==> config.mk <==
export PLATFORM = asap7
export DESIGN_NAME = status_flags
export DESIGN_NICKNAME = d
export VERILOG_FILES = /design/src/rtl/status_flags_pkg.sv /design/src/rtl/status_flags_flag_stack.sv /design/src/rtl/status_flags.sv
export SDC_FILE = /design/constraint.sdc
export NUM_CORES = 1
export LEC_CHECK = 0
export ABC_AREA = 1
export BUFFER_PORTS_ARGS = -buffer_cell BUFx2_ASAP7_75t_R
export CAP_MARGIN = 20
export CORE_AREA = 1 1 5.1 5.3
export CORNER = BC
export DETAILED_ROUTE_END_ITERATION = 7
export DIE_AREA = 0 0 6.1 6.3
export HOLD_SLACK_MARGIN = 10.0
export PLACE_DENSITY = 0.46
export SLEW_MARGIN = 20
export SYNTH_ARGS = -nofsm -noshare
export SYNTH_HDL_FRONTEND = slang
export SYNTH_SLANG_ARGS = --single-unit
==> constraint.sdc <==
# times in ps, capacitances in fF
create_clock -name clk -period 160 [get_ports clk]
set_input_delay 32 -clock clk [delete_from_list [all_inputs] [get_ports clk]]
set_output_delay 32 -clock clk [all_outputs]
set_load 0.5 [all_outputs]
==> src/rtl/status_flags_pkg.sv <==
// Shared status-flag definitions, used by status_flags and the jump decision logic.
package status_flags_pkg;

  localparam int unsigned ZERO_IDX  = 0;
  localparam int unsigned NEG_IDX   = 1;
  localparam int unsigned CARRY_IDX = 2;
  localparam int unsigned STATUS_W  = 3;

  typedef enum logic [1:0] {
    STK_IDLE,
    STK_PUSH,
    STK_POP,
    STK_ILLEGAL
  } stk_op_e;

  // Push and pop together, push when full, or pop when empty are all rejected.
  function automatic stk_op_e decode_stk_op(input logic push, input logic pop,
                                            input logic full, input logic empty);
    stk_op_e op;
    if (push && pop)  op = STK_ILLEGAL;
    else if (push)    op = full  ? STK_ILLEGAL : STK_PUSH;
    else if (pop)     op = empty ? STK_ILLEGAL : STK_POP;
    else              op = STK_IDLE;
    return op;
  endfunction

endpackage

==> src/rtl/status_flags_flag_stack.sv <==
// LIFO of saved status words with a saturating entry count.
// Callers must only assert push when not full and pop when not empty.
module flag_stack
  import status_flags_pkg::*;
#(
  parameter int unsigned DEPTH = 4
) (
  input  logic                clk,
  input  logic                rst,
  input  logic                push,
  input  logic                pop,
  input  logic [STATUS_W-1:0] wr_data,
  output logic [STATUS_W-1:0] rd_data,
  output logic                full,
  output logic                empty
);

  localparam int unsigned PTR_W = (DEPTH > 1) ? $clog2(DEPTH) : 1;
  localparam int unsigned CNT_W = PTR_W + 1;

  logic [CNT_W-1:0]    count_q, count_d;
  logic [STATUS_W-1:0] mem_q [DEPTH];
  logic [PTR_W-1:0]    wr_idx, top_idx;

  assign wr_idx  = count_q[PTR_W-1:0];
  assign top_idx = PTR_W'(count_q - CNT_W'(1));

  always_comb begin
    count_d = count_q;
    if (push)     count_d = count_q + CNT_W'(1);
    else if (pop) count_d = count_q - CNT_W'(1);
  end

  always_ff @(posedge clk or posedge rst) begin
    if (rst) count_q <= '0;
    else     count_q <= count_d;
  end

  // Storage is left uncleared by reset; only the count defines validity.
  always_ff @(posedge clk) begin
    if (push) mem_q[wr_idx] <= wr_data;
  end

  assign rd_data = mem_q[top_idx];
  assign full    = (count_q == CNT_W'(DEPTH));
  assign empty   = (count_q == '0);

endmodule

==> src/rtl/status_flags.sv <==
// Registered Zero/Negative/Carry flags with masked update and optional save stack.
// Define FLAG_STACK_EN to build the push/pop stack; otherwise push/pop are ignored.
module status_flags
  import status_flags_pkg::*;
#(
  parameter int unsigned DATA_W      = 8,
  parameter int unsigned STACK_DEPTH = 4
) (
  input  logic                clk,
  input  logic                rst,
  input  logic [DATA_W-1:0]   alu_result,
  input  logic                alu_carry,
  input  logic                flag_we,
  input  logic [STATUS_W-1:0] flag_mask,
  input  logic                push,
  input  logic                pop,
  output logic [STATUS_W-1:0] status,
  output logic                stack_full,
  output logic                stack_empty,
  output logic                stack_err
);

  logic [STATUS_W-1:0] status_q, status_d;
  logic [STATUS_W-1:0] alu_flags, upd_flags;

  always_comb begin
    alu_flags            = '0;
    alu_flags[ZERO_IDX]  = (alu_result == '0);
    alu_flags[NEG_IDX]   = alu_result[DATA_W-1];
    alu_flags[CARRY_IDX] = alu_carry;
  end

  always_comb begin
    upd_flags = status_q;
    for (int unsigned i = 0; i < STATUS_W; i++) begin
      if (flag_we && flag_mask[i]) upd_flags[i] = alu_flags[i];
    end
  end

`ifdef FLAG_STACK_EN
  stk_op_e             stk_op;
  logic                stk_full, stk_empty;
  logic [STATUS_W-1:0] pop_data;
  logic                stack_err_q, stack_err_d;

  // A restore overrides the flag update; a push+pop conflict freezes status,
  // while other rejected requests still let the flag update through.
  always_comb begin
    stk_op      = decode_stk_op(push, pop, stk_full, stk_empty);
    status_d    = upd_flags;
    stack_err_d = 1'b0;
    case (stk_op)
      STK_POP: status_d = pop_data;
      STK_ILLEGAL: begin
        stack_err_d = 1'b1;
        if (push && pop) status_d = status_q;
      end
      default: ;
    endcase
  end

  flag_stack #(
    .DEPTH (STACK_DEPTH)
  ) u_flag_stack (
    .clk     (clk),
    .rst     (rst),
    .push    (stk_op == STK_PUSH),
    .pop     (stk_op == STK_POP),
    .wr_data (status_q),
    .rd_data (pop_data),
    .full    (stk_full),
    .empty   (stk_empty)
  );

  always_ff @(posedge clk or posedge rst) begin
    if (rst) stack_err_q <= 1'b0;
    else     stack_err_q <= stack_err_d;
  end

  assign stack_full  = stk_full;
  assign stack_empty = stk_empty;
  assign stack_err   = stack_err_q;
`else
  logic unused_stack_req;

  always_comb begin
    status_d = upd_flags;
  end

  assign unused_stack_req = push ^ pop;
  assign stack_full       = 1'b0;
  assign stack_empty      = 1'b1;
  assign stack_err        = 1'b0;
`endif

  always_ff @(posedge clk or posedge rst) begin
    if (rst) status_q <= '0;
    else     status_q <= status_d;
  end

  assign status = status_q;

endmodule
==> impl_results.md, run 1 <==
- Worst Skew: 0 ps
- GRT Util Overall: 2.579%
- Pre-Repair DR Iteration Count: 1
- Crit end category: primary output
- Post-layout min period: 128.0 ps
- DR WL/cell: 0.7778 µm
- Achievable clock frequency: 7814 MHz
- WP buf/inv: 2
- Max incr delay on CP: 48 ps
- Leakage: 2.511 nW
- DRC: 0
- Share of cells above drive strength 1: 49.02%
- Post-synth cell types: 14
- Final std cells w/o fill: 81
- CP Data Required Time: 128 ps
- Core area: 16.40 µm²
- Clock net sink count: 3
- Avg Cell Area, Syn: 0.1146 µm²
- Setup TNS: 0 ps
- Post-cts sizing count: 0
- Largest net degree at the start of global routing: 6
- Async SR Flop Fraction: 100.0%
- Buffers added on ports: 17
- Slew Limit Headroom: 91.19%
- Die area: 38.43 µm²
- Critical path type: reg2out
- Post-Place Cells: 76
- Post-synth top area share: 35.45%
- Yosys warns: 1
- Critical path launch point type: register
- Clk buf depth: 2
- Number of max-slew violations in the final report: 0
- Width of the chip: 6.100 µm
- Via-to-Cell Ratio: 3.531
- Max IR drop VDD: 2.282 mV
- Mapped cell area: 3.208 µm²
- Grt total ovfl: 0
- Synth area leaders: DFFASRHQNx1, NOR2x1, NAND2x1, BUFx2, AND3x1
- Initial core utilization: 19.56%
- DP HPWL: 59.10 µm
- CTS tree: done
- Routed wl M4: 11 µm
- Max-cap violation count: 0
- Area Growth Syn to Fin: 75.89%
- Final antenna-violating net count: 0
- Pwr Density: 16830 mW/mm²
- Total wire length: 63 µm
- WL M2: 15 µm
- Antenna diode count: 0
- RR Startpoint: status[0]$_DFFE_PP0P_
- First-pass GRT wire length: 114 µm
- CTS H-tree lvls: 1
- Most common library cells after synthesis: INVx1, NOR2x1, BUFx2, DFFASRHQNx1, NAND2x1
- Final layout net count: 69
- Outcome: completed
- Vias in the first global route: 342
- Wire length on M3: 22 µm
- Worst-margin pin slew: 28.18 ps
- Root buffer cell: BUFx2
- TritonCTS buffer count: 3
- GPL Wtd Cong: 0.4589
- IO Pins: 23
- Worst-path clk slew: 7 ps
- Clock Latency Late Sink: 25 ps
- Post-CTS setup buffers: 0
- # setup viols final: 0
- Post-synthesis register bit count: 3
- Fill cells: 104
- Mapped Cells: 28
- Die height: 6.300 µm
- Largest area contributor in the netlist: DFFASRHQNx1
- Final Cycle Share: 79.99%
- CP cell instances: INVx1 -> BUFx2
- Crit path DAT: 96 ps
- Seq/Total Area, Yosys: 35.45%
- Crit path max-delay family: flip-flops
- Final Hold Fails: 0
- DRT iter0 DRCs: 0
- Worst Setup SP: status[0]$_DFFE_PP0P_
- Crit-path max FO: 2
- RSZ-0062 raised after global routing: false
- Vias: 286
- # rows: 15
- Largest register FFs: 3
- Slowest CP cell: DFFASRHQNx1
- HP Class: in2async
- Dominant synthesized flop cell: DFFASRHQNx1
-- worst register-to-register path, stage by stage (launching register included) --
cell and delay (ps):
DFFASRHQNx1 48, NOR2x2 11, INVx2 6, OAI21x1 5
-- timing repair --
| action | in CTS | in global routing |
|---|---|---|
| setup endpoints to repair | 0 | 0 |
| hold endpoints to repair | 3 | 0 |
| hold buffers | 1 | 0 |
-- power by group --
group          internal (mW)  switching, mW  total (mW)  leakage, nW
Clock                 0.0326         0.0151      0.0477        0.174
Sequential            0.0232       0.000823      0.0240        0.328
Combinational         0.0129         0.0103      0.0233         2.01
-- through the flow --
stage                     setup slack (ps)  instance area (µm²)  power [mW]  utilization, %  hold slack [ps]
after detailed placement             58.77                5.278     0.04727           32.18            37.43
after global placement               58.93                5.278     0.04715           32.18            37.39
after floorplan                      74.53                3.383     0.03568               -            22.72
after global routing                 28.22                5.642     0.09890           34.40            19.78
final                                32.02                5.642     0.09497           34.40            18.20
after CTS                            31.03                5.642     0.09569           34.40            18.39
-- kinds of logic (layout without fill, tap and decap cells) --
kind of cell	Yosys count	count (layout)	share of synthesized area [%]
AOI/OAI and AO/OA	3	3	9.091
buffers and inverters	8	27	14.09
DFF	3	3	35.45
other	2	6	2.727
and+or+nand+nor	12	12	38.64
-- final cells by class --
class                      instances  area [µm²]  area share, %
sequential                         3       1.137          20.16
timing repair buffer              18       1.312          23.26
clock buffer                       4      0.2916          5.168
tie                                6      0.2624          4.651
tap                               30      0.8748          15.50
inverter                           5      0.2333          4.134
multi-input combinational         15       1.531          27.13
-- path summary, 6_finish.rpt --
check                                        end  slack [ps]  cells past startpoint
max                                    status[0]          32                      2
min                        status[0]$_DFFE_PP0P_          18                      3
max reg2reg                status[0]$_DFFE_PP0P_          77                      3
min reg2reg                status[1]$_DFFE_PP0P_          49                      2
max in group asynchronous  status[2]$_DFFE_PP0P_         131                      3
min in group clk           status[1]$_DFFE_PP0P_          25                      3
-- per-layer routing --
| metal | share of wire, % | GRT usage (%) | vias to the layer above |
|---|---|---|---|
| M1 | - | - | 119 |
| M2 | 24 | 3.183 | 129 |
| M3 | 35 | 3.417 | 23 |
| M4 | 17 | 2.294 | 15 |
| M5 | 22 | 4.461 | 0 |
| M6 | 0 | 0 | 0 |
| M7 | 0 | 0 | - |
-- placed cells by master, fill, tap and decap left out --
cell type    count
BUFx2           22
AO21x1           2
INVx1            4
NAND2x1          3
AND2x4           1
AND3x1           2
INVx2            1
NOR2x2           1
DFFASRHQNx1      3
TIELOx1          2
NAND3x1          1
NOR2x1           4
OAI21x1          1
TIEHIx1          4
(Power assumes the default switching activity.)
==> run 2: changes to the inputs <==
ABC_AREA = 0   (was 1)
PLACE_DENSITY = 0.42   (was 0.46)
clock period = 130 ps   (was 160 ps; I/O delays follow)
==> run 2 against run 1 <==
Compared with the run above: total power grew 33%; area after synthesis shrank 16%; combinational power grew 39%; synthesized cell count shrank 18%; clock power grew 21%; worst setup slack lost 15 ps.
==> impl_results.md, run 2 <==
- Outcome: completed
- Achievable clock frequency: 8838 MHz
- Initial core utilization: 16.36%
- Post-layout min period: 113.1 ps
- Worst-margin pin slew: 18.57 ps
- Final Power: 126.5 µW
- Design area: 5.118 µm²
- Worst Setup SP: status[0]$_DFFE_PP0P_
- Yosys warns: 1
- Width of the chip: 6.100 µm
- WL M2: 27 µm
- Vias in the first global route: 286
- HP Class: in2async
- TritonCTS buffer count: 3
- Clock net sink count: 3
- CP cell instances: INVx1 -> BUFx2
- Final std cells w/o fill: 76
- Critical path type: reg2out
- Final layout net count: 64
- DRC: 0
- IO Pins: 23
- Die area: 38.43 µm²
- Crit path DAT: 87 ps
- Async SR Flop Fraction: 100.0%
- RSZ-0062 raised after global routing: false
- Grt total ovfl: 0
- Crit path max-delay family: flip-flops
- Setup TNS: 0 ps
- Root buffer cell: BUFx2
- Top Layer Used: M5
- Max IR drop VDD: 2.871 mV
- Final Worst Setup Slack: 16.86 ps
- Commonest cells after routing, fill and taps aside: BUFx2, INVx1, TIEHIx1, OA21x2, DFFASRHQNx1
- Leakage: 2.121 nW
- Largest area contributor in the netlist: DFFASRHQNx1
- Slew Limit Headroom: 94.20%
- Wire length on M3: 17 µm
- Int Pwr: 95.21 µW
- Post-synth cell types: 11
- Clk buf depth: 2
- Worst-path clk slew: 7 ps
- Post-synthesis register bit count: 3
- Area Growth Syn to Fin: 90.74%
- Antenna diode count: 0
- Number of max-slew violations in the final report: 0
- CTS H-tree lvls: 1
- DP Area: 4.753 µm²
- Largest net degree at the start of global routing: 6
- Mapped Cells: 23
- WP buf/inv: 2
- DP HPWL: 63.50 µm
- Sequential cell fraction of total power: 29.0%
- Switching part of the total: 24.73%
- Sw power: 31.29 µW
- Slowest CP cell: DFFASRHQNx1
- Post-CTS setup buffers: 0
- Mapped cell area: 2.683 µm²
- Post-synth top area share: 42.39%
- Crit end category: primary output
- Pre-CTS WS: 24.60 ps
- Buffers added on ports: 17
- Critical path launch point type: register
- Post-Place Cells: 71
- # setup viols final: 0
- Clock Latency Late Sink: 25 ps
- Core area: 16.40 µm²
- CTS tree: done
- Via-to-Cell Ratio: 3.382
- First-pass GRT wire length: 106 µm
- R2R depth: 3
- Pre-Repair DR Iteration Count: 1
- Final antenna-violating net count: 0
- CP Data Required Time: 104 ps
- DRT iter0 DRCs: 0
- Final Hold Fails: 0
- Post-layout util: 31.20%
- Crit-path max FO: 2
- GRT Util Overall: 2.482%
- Worst Skew: 0 ps
- Total wire length: 69 µm
- Most numerous cell in the Yosys netlist: INVx1
- Largest register FFs: 3
- Routed wl M4: 20 µm
- Comb pwr share: 25.5%
- Dominant synthesized flop cell: DFFASRHQNx1
- Clock power share: 45.5%
- RR Startpoint: status[2]$_DFFE_PP0P_
- Synth area leaders: DFFASRHQNx1, OA21x2, BUFx2, OR4x1, AO21x1
- Seq/Total Area, Yosys: 42.39%
- Die height: 6.300 µm
- Critical path depth: 2
- Max-cap violation count: 0
- # rows: 15
- Most common library cells after synthesis: INVx1, BUFx2, DFFASRHQNx1, OA21x2
- Avg Cell Area, Syn: 0.1167 µm²
- Leading cell type in the layout, fill and taps excluded: BUFx2
- Max incr delay on CP: 38 ps
- Pwr Density: 24720 mW/mm²
- Share of cells above drive strength 1: 56.52%
- Final Cycle Share: 87.03%
- Vias: 257
- DR WL/cell: 0.9079 µm
- GPL Wtd Cong: 0.4992
- WHS: 13.78 ps
-- run 2: cell count changes after synthesis, sizes merged --
| cell | delta |
|---|---|
| OA21 | +3 |
| NAND2 | -1 |
| OR4 | +2 |
| INV | -1 |
| NAND3 | -1 |
| AND3 | -2 |
| NOR2 | -5 |
-- run 2: worst paths after layout --
path                                         endpoint  slack, ps
worst max-delay path                        status[0]         17
worst min-delay path            status[1]$_DFFE_PP0P_         14
worst max register to register  status[2]$_DFFE_PP0P_         42
worst min register to register  status[0]$_DFFE_PP0P_         51
max in group asynchronous       status[1]$_DFFE_PP0P_        107
min in group clk                status[2]$_DFFE_PP0P_         17
-- run 2: layout make-up --
cell class              count  area [µm²]
repair buffers             18       1.312
flip-flops and latches      3       1.137
fillers                    93       11.28
well taps                  30      0.8748
tie cells                   6      0.2624
clock buffers               4      0.2916
multi-input cells          11       1.064
inverters                   4      0.1750
-- run 2: metal layers --
layer,vias up,GRT usage [%]
M7,-,0
M6,0,0
M5,0,1.741
M4,5,4.587
M3,24,2.685
M2,119,4.103
M1,109,-
-- run 2: what timing repair did --
item | 4_1_cts | 5_1_grt
hold buffers | 1 | 0
resized for setup | 0 | 0
setup endpoints to repair | 0 | 0
endpoints found under the hold margin | 3 | 0
-- run 2: power groups by stage --
stage               clock network, mW  logic, mW  registers [mW]
floorplan                           0     0.0169          0.0369
global placement                    0     0.0321          0.0370
detailed placement                  0     0.0319          0.0371
CTS                            0.0585     0.0327          0.0367
global route                   0.0614     0.0343          0.0368
finish                         0.0575     0.0323          0.0367
-- run 2: worst register-to-register path: cells and delay by family, from the launching register on --
family | cells | stage delay (ps)
buffers and inverters | 1 | 10
DFF | 1 | 37
AOI/OAI and AO/OA | 2 | 28
-- run 2: cell families after synthesis --
family	synth area share, %
other	3.261
AND/OR/NAND/NOR	17.39
buffers and inverters	14.67
flip-flops	42.39
AO/OA/AOI/OAI	22.28
==> run 3: changes to the inputs <==
clock period = 145 ps   (was 130 ps; I/O delays follow)
==> run 3 against run 2 <==
Compared with the run above: sequential share of layout area did not move; non-clock buffer count is the same; die area unchanged; register-to-register slack better by 15 ps; clock power is 10% lower; wire length decreased by 2.9%; utilization did not move; global-route usage fell by 0.096 points; worst setup slack gained 13 ps; clock skew unchanged; first-iteration DRC count unchanged; largest cell class unchanged.
==> impl_results.md, run 3 (synthesis gave the netlist of run 2 again) <==
- Outcome: completed
- Pre-Repair DR Iteration Count: 1
- TritonCTS buffer count: 3
- Root buffer cell: BUFx2
- CTS H-tree lvls: 1
- GPL Wtd Cong: 0.4986
- # rows: 15
- Slew Limit Headroom: 94.13%
- Buffers added on ports: 17
- Post-cts sizing count: 0
- Commonest cells after routing, fill and taps aside: BUFx2, INVx1, TIEHIx1, OA21x2, DFFASRHQNx1
- Final Cycle Share: 79.32%
- Largest register FFs: 3
- # setup viols final: 0
- Clock Latency Late Sink: 25 ps
- Post-layout min period: 115.0 ps
- Crit path max-delay family: flip-flops
- Max IR drop VDD: 2.473 mV
- DR WL/cell: 0.8816 µm
- HP Class: in2async
- Via-to-Cell Ratio: 3.382
- Total wire length: 67 µm
- Final Hold Fails: 0
- Critical path type: reg2out
- CP cell instances: INVx1 -> BUFx2
- Antenna diode count: 0
- Share of cells above drive strength 1: 56.52%
- DP HPWL: 61.70 µm
- DRT iter0 DRCs: 0
- Leading cell type in the layout, fill and taps excluded: BUFx2
- Achievable clock frequency: 8695 MHz
- Clock net sink count: 3
- Worst Skew: 0 ps
- Die height: 6.300 µm
- Vias in the first global route: 271
- Post-CTS setup buffers: 0
- Number of max-slew violations in the final report: 0
- WP buf/inv: 2
- Crit path DAT: 86 ps
- Die area: 38.43 µm²
- Final layout net count: 64
- Slowest CP cell: DFFASRHQNx1
- CTS Hold Bufs: 1
- CP Data Required Time: 116 ps
- Final std cells w/o fill: 76
- First-pass GRT wire length: 101 µm
- Max incr delay on CP: 37 ps
- Area Growth Syn to Fin: 90.74%
- Leakage: 2.121 nW
- Vias: 257
- Initial core utilization: 16.36%
- IO Pins: 23
- Critical path launch point type: register
- Setup TNS: 0 ps
- Clk buf depth: 2
- Worst-margin pin slew: 18.77 ps
- RSZ-0062 raised after global routing: false
- Max-cap violation count: 0
- R2r setup slk: 57 ps
- DRC: 0
- Grt total ovfl: 0
- Largest net degree at the start of global routing: 6
- CTS tree: done
- Worst-path clk slew: 7 ps
- GRT Util Overall: 2.386%
- Width of the chip: 6.100 µm
- Core area: 16.40 µm²
- Pwr Density: 22150 mW/mm²
- Post-Place Cells: 71
- Crit-path max FO: 2
- Crit end category: primary output
- Final antenna-violating net count: 0
run 3: worst paths after layout:
check	startpoint	end	cells past startpoint
setup / recovery	status[0]$_DFFE_PP0P_	status[0]	2
hold / removal	rst	status[1]$_DFFE_PP0P_	3
setup reg to reg	status[2]$_DFFE_PP0P_	status[2]$_DFFE_PP0P_	3
hold reg to reg	status[0]$_DFFE_PP0P_	status[0]$_DFFE_PP0P_	2
max in group asynchronous	rst	status[2]$_DFFE_PP0P_	3
min in group clk	alu_carry	status[2]$_DFFE_PP0P_	2
run 3: worst min-delay path, stage by stage:
cell	delay [ps]
BUFx2	10
BUFx2	12
INVx1	9
run 3: final cells by class:
class / count / area, µm²
Fill cell: 93 / 11.28
Timing Repair Buffer: 18 / 1.312
Sequential cell: 3 / 1.137
Multi-Input combinational cell: 11 / 1.064
Tap cell: 30 / 0.8748
Clock buffer: 4 / 0.2916
Tie cell: 6 / 0.2624
Inverter: 4 / 0.1750
run 3: metrics by stage:
step / hold slack (ps) / util (%) / cell area [µm²] / total power, mW / setup slack, ps
2_1_floorplan: 19.72 / - / 2.858 / 0.04829 / 49.18
3_3_place_gp: 36.18 / 28.98 / 4.753 / 0.06197 / 36.38
3_5_place_dp: 35.43 / 28.98 / 4.753 / 0.06178 / 36.80
4_1_cts: 16.74 / 31.20 / 5.118 / 0.1149 / 28.90
5_1_grt: 15.85 / 31.20 / 5.118 / 0.1183 / 26.52
6_report: 16.79 / 31.20 / 5.118 / 0.1133 / 29.99
run 3: metal layers:
layer	routed length, µm	vias up	GRT usage, %
M4	20	5	4.243
M5	3	0	1.741
M7	0	-	0
M6	0	0	0
M1	-	109	-
M2	25	119	4.103
M3	18	24	2.522
run 3: power by group:
| group | total [mW] | leakage, nW | switching [mW] | internal [mW] |
|---|---|---|---|---|
| sequential | 0.0328 | 0.362 | 0.00106 | 0.0317 |
| combinational | 0.0290 | 1.58 | 0.0113 | 0.0177 |
| clock | 0.0516 | 0.174 | 0.0157 | 0.0359 |
| total | 0.113 | 2.12 | 0.0280 | 0.0854 |
